**src/rtl/if_fetch_unit.sv**
```systemverilog
// rtl/if_fetch_unit.sv - instruction fetch stage with PC, wait-state handling and hazard hold buffer
//
// Purpose:
//   Holds the architectural PC, fetches through a variable-latency req/ready
//   instruction memory, presents instructions (or NOP bubbles) to decode, and
//   keeps a one-entry buffer so a stalled instruction stays on Ins_out.
//
// Ports:
//   clk, reset        clock; synchronous active-high reset
//   PC_next           next PC from decode (sampled only on advance / redirect)
//   Stall             load-use hazard: hold PC and current instruction
//   Flush             decode redirect: instruction currently in fetch is wrong-path
//   imem_req/addr     fetch request and address (addr = PC)
//   imem_ready/rdata  fetch completion strobe and instruction word
//   Ins_out/Ins_valid instruction presented to decode and its validity
//   PC_plus4_out      PC+4 of the presented slot
//   PC_out            current PC

module if_fetch_unit #(
  parameter logic [31:0] RESET_PC = 32'h80000000,
  parameter logic [31:0] NOP_INS  = 32'h00000000
) (
  input  logic        clk,
  input  logic        reset,
  input  logic [31:0] PC_next,
  input  logic        Stall,
  input  logic        Flush,
  output logic        imem_req,
  output logic [31:0] imem_addr,
  input  logic        imem_ready,
  input  logic [31:0] imem_rdata,
  output logic [31:0] Ins_out,
  output logic        Ins_valid,
  output logic [31:0] PC_plus4_out,
  output logic [31:0] PC_out
);

  typedef enum logic {
    S_REQ  = 1'b0,
    S_HOLD = 1'b1
  } state_t;

  state_t      r_state;
  logic [31:0] r_pc;
  logic [31:0] r_buf;
  logic        r_redirect_pending;
  logic [31:0] r_redirect_pc;

  // Fetched word is usable only if no redirect landed while it was in flight
  // and no redirect lands on the completion cycle itself.
  logic        w_accept;

  assign w_accept     = imem_ready && !r_redirect_pending && !Flush;
  assign imem_addr    = r_pc;
  assign PC_out       = r_pc;
  assign PC_plus4_out = r_pc + 32'd4;

  always_comb begin
    imem_req  = 1'b0;
    Ins_out   = NOP_INS;
    Ins_valid = 1'b0;
    if (!reset) begin
      case (r_state)
        S_REQ: begin
          imem_req = 1'b1;
          if (w_accept) begin
            Ins_out   = imem_rdata;
            Ins_valid = 1'b1;
          end
        end
        S_HOLD: begin
          Ins_out   = r_buf;
          Ins_valid = 1'b1;
        end
        default: ;
      endcase
    end
  end

  always_ff @(posedge clk) begin
    if (reset) begin
      // Any outstanding request is abandoned; memory drops it on this reset too.
      r_pc               <= RESET_PC;
      r_state            <= S_REQ;
      r_buf              <= NOP_INS;
      r_redirect_pending <= 1'b0;
      r_redirect_pc      <= RESET_PC;
    end else begin
      case (r_state)
        S_REQ: begin
          if (!imem_ready) begin
            // Request cannot be cancelled: remember the redirect until it completes.
            if (Flush) begin
              r_redirect_pending <= 1'b1;
              r_redirect_pc      <= PC_next;
            end
          end else if (r_redirect_pending) begin
            r_pc               <= r_redirect_pc;
            r_redirect_pending <= 1'b0;
          end else if (Flush) begin
            r_pc <= PC_next;
          end else if (Stall) begin
            r_buf   <= imem_rdata;
            r_state <= S_HOLD;
          end else begin
            r_pc <= PC_next;
          end
        end
        S_HOLD: begin
          if (Flush || !Stall) begin
            r_pc    <= PC_next;
            r_state <= S_REQ;
          end
        end
        default: r_state <= S_REQ;
      endcase
    end
  end

endmodule

```
**config.mk**
```make
export PLATFORM = asap7
export DESIGN_NAME = if_fetch_unit
export DESIGN_NICKNAME = d
export VERILOG_FILES = /design/src/rtl/if_fetch_unit.sv
export SDC_FILE = /design/constraint.sdc
export NUM_CORES = 1
export LEC_CHECK = 0
export BUFFER_PORTS_ARGS = -buffer_cell BUFx2_ASAP7_75t_R
export CAP_MARGIN = 20
export CORE_MARGIN = 1.2
export CORE_UTILIZATION = 35
export CORNER = TC
export CTS_BUF_LIST = BUFx4_ASAP7_75t_R BUFx8_ASAP7_75t_R BUFx16f_ASAP7_75t_R
export CTS_CLUSTER_DIAMETER = 8
export DETAILED_ROUTE_END_ITERATION = 10
export SLEW_MARGIN = 20
export SYNTH_ARGS = -nofsm -noshare
export SYNTH_HDL_FRONTEND = slang
export SYNTH_SLANG_ARGS = --single-unit
export TNS_END_PERCENT = 1
```
**constraint.sdc**
```tcl
# times in ps, capacitances in fF
create_clock -name clk -period 740 [get_ports clk]
set_clock_uncertainty 5 [all_clocks]
set_input_delay 148 -clock clk [delete_from_list [all_inputs] [get_ports clk]]
set_output_delay 148 -clock clk [all_outputs]
set_load 2 [all_outputs]
```
## Yosys cells after proc, flatten, opt, wreduce, memory -nomap -nowiden

Index checks and enable logic that the tools add are counted.

- Input bits: 69
- Register bits after elaboration: 98
- Memories kept: 0
- ROM bits: 0
- Word-level logic and storage cells: 46
- Bits in writable memories: 0
- Output and inout port bits: 130
- Latch bits: 0

- Divide/modulo/power cells: 0
- Add/sub/neg operators: 1
- Shift operators: 0
- Bitwise logic cells: 4
- Reductions and logical operators: 11
- Multipliers: 0
- $lt $le $gt $ge: 0
- Equality and inequality tests: 3
- Multiplexer cells: 22

Operators by type and width:

| kind | count |
|---|---|
| 2-to-1 mux 32 bit | 7 |
| one-hot mux 32 bit (2 select lines) | 2 |
| adder 32 x 3 -> 32 bit, second input constant | 1 |
| 2-to-1 mux 1 bit | 11 |
| AND reduction 3 bit | 2 |
| AND reduction 5 bit | 1 |
| != test 4 bit, second input constant | 1 |
| NOT 1 bit | 4 |
| one-hot mux 1 bit (2 select lines) | 2 |
| zero test 1 bit | 3 |
| logical AND 1 bit | 2 |
| != test 2 x 1 -> 1 bit, second input constant | 1 |
| != test 2 bit, second input constant | 1 |
| AND reduction 2 bit | 1 |
| nonzero test 2 bit | 1 |
| logical OR 1 bit | 1 |

## Longest topological paths before layout

Gate-level depths: netlist (run 1).

- Word-level depth: 6
- Gate-level depth with buffers: 6
- Mapped depth without buffers: 4

## Least setup slack after synthesis (run 1)

No wires, ideal clock.

- Path type: input to output
- Start: input port reset
- End: output port imem_req
- Buffers on the path: 3
- Setup slack: 296.1 ps
- Stages: 5
- Arrival: 290.9 ps
- Data required time: 587.0 ps
- Path through: BUFx2 INVx1 BUFx2 BUFx2 AND2x2

- Word-level cells in the longest chain between the ends: 1

Ends and longest elaborated chain:

| element | line | text |
|---|---|---|
| start, declared | 24 | `input logic reset,` |
| 2-to-1 mux 1 bit | 62 | `if (!reset) begin` |
| end, declared | 28 | `output logic imem_req,` |

No other way between the ends.

## Worst setup path after layout (run 1)

- Start: register r_state
- End: output port Ins_out[20]

- Word-level cells in the longest chain between the ends: 3

Ends and longest elaborated chain:

| element | line | text |
|---|---|---|
| start, declared | 43 | `state_t r_state;` |
| start signal, assigned | 84 | `r_state <= S_REQ;` |
| start signal, assigned | 104 | `r_state <= S_HOLD;` |
| start signal, assigned | 112 | `r_state <= S_REQ;` |
| NOT 1 bit | - |  |
| one-hot mux 32 bit (2 select lines) * | 63 | `case (r_state)` |
| 2-to-1 mux 32 bit * | 62 |  |
| end, declared | 32 | `output logic [31:0] Ins_out,` |

Every way passes the cells marked *; elsewhere a longest branch is shown, timed or not.

==> impl_metrics.ini, run 1 <==
[floorplan]
dieArea_um2 = 322
initial_core_util_pct = 35.5
core_area_um2 = 239
io-pin-count = 199
die_width_um = 17.9
die_y_um = 17.9
rows = 57

[clock_network]
clk_latency_ps = 67
htreeDepth = 3
cts.sinks = 98
cts_tree = done
root_buffer = BUFx4
cts.clk_slew.worst_paths_ps = 32
ctsResizeCount = 0
hold_buffers = 0
clk_path_buf_depth = 2
postCtsSetupRepairBufs = 0
numCtsBuffers = 9

[synth]
async_flop_share_pct = 0
synth_common_cells = 103 x INVx1, 98 x DFFHQNx1, 89 x BUFx2, 69 x NAND2x1, 64 x OA211x2
synthCells = 704
synth_warnings = 1
synth_flop_cell = DFFHQNx1
synthesis.area_um2 = 84.6
synth_top_area_share_pct = 33.8
avgSynthCellArea_um2 = 0.120
syn-num-nets = 773
synth_area_leaders = DFFHQNx1 34%, OA211x2 8.8%, BUFx2 7.7%
yosys_register_bits = 98
yosysMostFrequentCell = INVx1
synth_top_cell_by_area = DFFHQNx1
yosysSeqAreaShare_pct = 33.8
synth_cell_types = 28

[sta]
drv_slew = 0
worst_pin_slew_ps = 231
finalSetupViolations = 0
rsz0062_at_grt = no
tns_ps = 0
finalCritPeriodShare_pct = 75.7
setup_slack_ps = 180
final_hold_viol_count = 0
timing.hold.ws_ps = 62.6
max_clock_freq_mhz = 1790
slew_headroom_pct = 27.9
fin_crit_ps = 560

[drt]
dr.pass1.iters = 3
ant_nets = 0
routedLengthm2_um = 831
vias = 6369
vias_per_cell = 6.69
post_drt_wl_per_cell_um = 2.04
wl_mm = 1.94
drtIter0Drc = 147
wl_m3_um = 816
dr_wl_m4_um = 208
drc = 0

[worst_setup_path]
start_kind = register
r2r_setup_slack_ps = 253
critPathKind = reg2out
cp-end-kind = output port
cp.required_ps = 587
cp_max_fo = 35
cp.arrival_ps = 407
reg2reg_to = PC_out[16]$_SDFFE_PP0P_
r2r_start = r_state$_SDFF_PP0_
reg2reg_depth = 5

[pwr]
p_total_mw = 0.374
ir_drop_uv = 1060
powerDensity_nw_per_um2 = 3790
leakage_nw = 83.8

[worst_hold_path]
hold_path_class = reg2reg
min_from = PC_out[0]$_SDFFE_PP0P_
min_path_cells = 2
holdPathEnd = PC_out[0]$_SDFFE_PP0P_

[layout]
regArea_um2 = 28.6
final_nets = 902
area_delta_synth_final_pct = 16.8
drive_gt1_share_pct = 46.4
fillers = 1228
utilization_pct = 41.4
multi_input_area_um2 = 44.8
n_antenna_cell = 0

[grt]
grt_max_degree = 65
track_usage_pct = 7.02
gr-total-overflow = 0
grt_pass1_vias = 5910
grt_pass1_wl_mm = 2.96

[placed_design]
post-place-ws_ps = 172
portBuffers = 198
gp_congestion = 0.513
dp_hpwl_mm = 1.37

[status]
status = complete, no violations

[run]
drv_cap = 0
==> how the worst max path moves through the flow <==
stage,endpoint,cells past startpoint,start,slack [ps]
final,Ins_out[20],4,r_state$_SDFF_PP0_,180
after floorplan,imem_req,5,reset,296
after global placement,PC_out[31]$_SDFFE_PP1P_,5,r_state$_SDFF_PP0_,175
after CTS,Ins_out[14],4,r_state$_SDFF_PP0_,173
after detailed placement,PC_out[31]$_SDFFE_PP1P_,5,r_state$_SDFF_PP0_,172
after global routing,Ins_out[12],4,r_state$_SDFF_PP0_,149
==> where the power goes <==
group	total, mW	internal (mW)	switching, mW
clock network	0.0953	0.0327	0.0626
registers	0.180	0.170	0.0107
logic	0.0986	0.0503	0.0482
total	0.374	0.253	0.122
==> placed cells by master, fill, tap and decap left out, types with 2 or more instances in the layout <==
| cell | n |
|---|---|
| BUFx3 | 7 |
| DFFHQNx1 | 98 |
| INVx6 | 2 |
| XNOR2x2 | 17 |
| BUFx2 | 198 |
| OR2x2 | 8 |
| OR3x1 | 14 |
| AO21x1 | 35 |
| AND4x1 | 2 |
| OR4x1 | 17 |
| BUFx6f | 4 |
| OA21x2 | 34 |
| BUFx4 | 9 |
| XNOR2x1 | 3 |
| AOI211x1 | 31 |
| AND2x2 | 37 |
| NAND2x1 | 69 |
| AO22x1 | 32 |
| INVx1 | 102 |
| AND3x1 | 33 |
| OA211x2 | 64 |
| NOR2x1 | 6 |
| OAI21x1 | 3 |
| INVx5 | 2 |
==> through the flow <==
stage / cells / area [um^2]
final: 952 / 98.8
after global routing: 952 / 98.8
after CTS: 948 / 98.3
after detailed placement: 932 / 96.3
after global placement: 932 / 96.3
after floorplan: 704 / 84.6
==> cell families (layout without fill, tap and decap cells) <==
kind of cell,Yosys count,after routing,synth area share [%]
AOI/OAI and AO/OA,203,203,29.1
buffers and inverters,194,328,13.3
and+or+nand+nor,188,188,19.8
DFF,98,98,33.8
xor gates and xnor gates,21,21,4.03
==> sequential cells by signal, summed over array words and instances (netlist names) <==
| register | flops |
|---|---|
| PC_out | 32 |
| r_buf | 32 |
| r_redirect_pc | 32 |
| r_redirect_pending | 1 |
| r_state | 1 |
==> final cells by class <==
type	count	area share, %
Inverter	103	4.57
Timing Repair Buffer	209	15.8
Clock inverter	6	0.915
Tap cell	114	3.36
Sequential cell	98	28.9
Multi-Input combinational cell	412	45.3
Clock buffer	10	1.11
==> worst max-delay path, stage by stage, from the launching register on <==
cell	delay (ps)
DFFHQNx1	108
INVx1	128
AO22x1	54
AND2x2	21
BUFx2	22
==> routing by layer <==
metal	share of wire, %	global-route usage [%]
M2	43	16.3
M5	4.2	2.51
M3	42	12.4
M4	11	3.39
M7	0	0
M6	0	0
Power figures use the tool's default switching activity.
==> run 2: changes to the inputs <==
Clock period 740 ps to 490 ps, I/O delays scaled along.
==> impl_metrics.ini, run 2 (same netlist as run 1, synthesis figures left out) <==
[layout]
fillers = 1209
multi_input_area_um2 = 44.9
drive_gt1_share_pct = 46.7
final_cell_mix = 198 x BUFx2, 102 x INVx1, 98 x DFFHQNx1
final_common_cell = BUFx2
final_nets = 910
n_antenna_cell = 0
area_delta_synth_final_pct = 17.5
final_cell_count_no_fill = 959
stdcell_area_um2 = 99.4
regArea_um2 = 28.6

[clock_network]
postCtsSetupRepairBufs = 0
cts_tree = done
clk_path_buf_depth = 2
htreeDepth = 3
clk_latency_ps = 67
numCtsBuffers = 9
hold_buffers = 0
ctsResizeCount = 0
root_buffer = BUFx4
cts.clk_slew.worst_paths_ps = 32
cts.sinks = 98

[sta]
worst_pin_slew_ps = 201
rsz0062_at_grt = no
timing.hold.ws_ps = 42.0
finalCritPeriodShare_pct = 95.6
finalSetupViolations = 0
tns_ps = 0
final_hold_viol_count = 0
slew_headroom_pct = 37.2
max_clock_freq_mhz = 2130
drv_slew = 0
fin_crit_ps = 468

[drt]
wl_mm = 1.96
vias = 6379
drtIter0Drc = 174
ant_nets = 0
post_drt_wl_per_cell_um = 2.04
dr.pass1.iters = 3
drc = 0
vias_per_cell = 6.65

[worst_setup_path]
startpoint = PC_out[2]$_SDFFE_PP0P_
endpoint = PC_plus4_out[19]
cp-end-kind = output port
critical-path-slowest-cell = DFFHQNx1
reg2reg_to = r_buf[28]$_SDFFE_PP0P_
max_stage_delay_ps = 74
cp.arrival_ps = 365
cp.required_ps = 387
critPathKind = reg2out
reg2reg_depth = 6
cp_max_fo = 8
cp_cell_sequence = OR5x1 -> OR3x2 -> OR4x1 -> XNOR2x2 -> BUFx2
r2r_start = r_state$_SDFF_PP0_
start_kind = register
r2r_setup_slack_ps = 127

[pwr]
leakage_nw = 85.3
p_int_mw = 0.400
switching_share_pct = 30.3
ir_drop_uv = 1580
pwr-share-clk_pct = 26.7
p_comb_share_pct = 26.0
powerDensity_nw_per_um2 = 5780
power.switching_mw = 0.174
seqPwrFrac_pct = 47.3

[floorplan]
io-pin-count = 199
core_area_um2 = 239
rows = 57
dieArea_um2 = 322
die_width_um = 17.9
initial_core_util_pct = 35.5
die_y_um = 17.9

[grt]
track_usage_pct = 7.10
grt_pass1_wl_mm = 3.00
grt_max_degree = 65
gr-total-overflow = 0
grt_pass1_vias = 5930

[placed_design]
postPlaceCellArea_um2 = 97.0
gp_congestion = 0.530
portBuffers = 198
dpl.cell_count = 939
dp_hpwl_mm = 1.39

[worst_hold_path]
hold_path_class = in2reg

[status]
status = complete, no violations

[run]
drv_cap = 0
[run 2: cell types whose count changed in the layout (fill, tap and decap cells not counted), sizes merged]
cell / change
BUF: +9
INV: -2
CKINVDC: -1
OR3: +1
[run 2: power by group through the flow]
stage	registers [mW]	logic, mW	clock network, mW
after floorplan	0.280	0.114	0
after global placement	0.282	0.150	0
after detailed placement	0.282	0.151	0
after CTS	0.272	0.151	0.158
after global routing	0.273	0.158	0.166
final	0.272	0.149	0.154
[run 2: worst max-delay path, delay by kind of cell (launching register included)]
family / cells / cell delay (ps)
XOR/XNOR: 1 / 30
buffers and inverters: 1 / 20
flip-flops: 1 / 74
AND/OR/NAND/NOR: 3 / 172
[run 2: worst min path at each step]
stage	start	to	slack, ps	cells after the start
4_1_cts	Stall	r_state$_SDFF_PP0_	39	2
3_3_place_gp	PC_out[0]$_SDFFE_PP0P_	PC_out[0]$_SDFFE_PP0P_	63	2
6_report	Stall	r_state$_SDFF_PP0_	42	2
2_1_floorplan	PC_out[0]$_SDFFE_PP0P_	PC_out[0]$_SDFFE_PP0P_	61	2
5_1_grt	Stall	r_state$_SDFF_PP0_	37	2
3_5_place_dp	PC_out[0]$_SDFFE_PP0P_	PC_out[0]$_SDFFE_PP0P_	63	2
[run 2: cell type report]
class / instances / area share, %
Tap cell: 114 / 3.34
Sequential cell: 98 / 28.7
Multi-Input combinational cell: 413 / 45.1
Clock buffer: 12 / 1.67
Timing Repair Buffer: 216 / 16.2
Inverter: 103 / 4.55
Clock inverter: 3 / 0.323
[run 2: routing by layer]
| layer | GRT usage, % | up-vias | share of wire, % | wire length, um |
|---|---|---|---|---|
| M7 | 0 | - | 0 | 0 |
| M6 | 0 | 0 | 0 | 0 |
| M5 | 2.34 | 0 | 3.9 | 76 |
| M4 | 3.36 | 81 | 11 | 218 |
| M3 | 12.1 | 337 | 41 | 811 |
| M2 | 17.3 | 3345 | 44 | 855 |
| M1 | - | 2616 | - | - |
[run 2: metrics by stage]
step	util (%)	worst slack (ps)	power, mW
2_1_floorplan	-	117	0.394
3_3_place_gp	40.7	87.1	0.433
3_5_place_dp	40.7	85.0	0.433
4_1_cts	41.5	4.48	0.582
5_1_grt	41.7	3.88	0.597
6_report	41.7	21.6	0.575
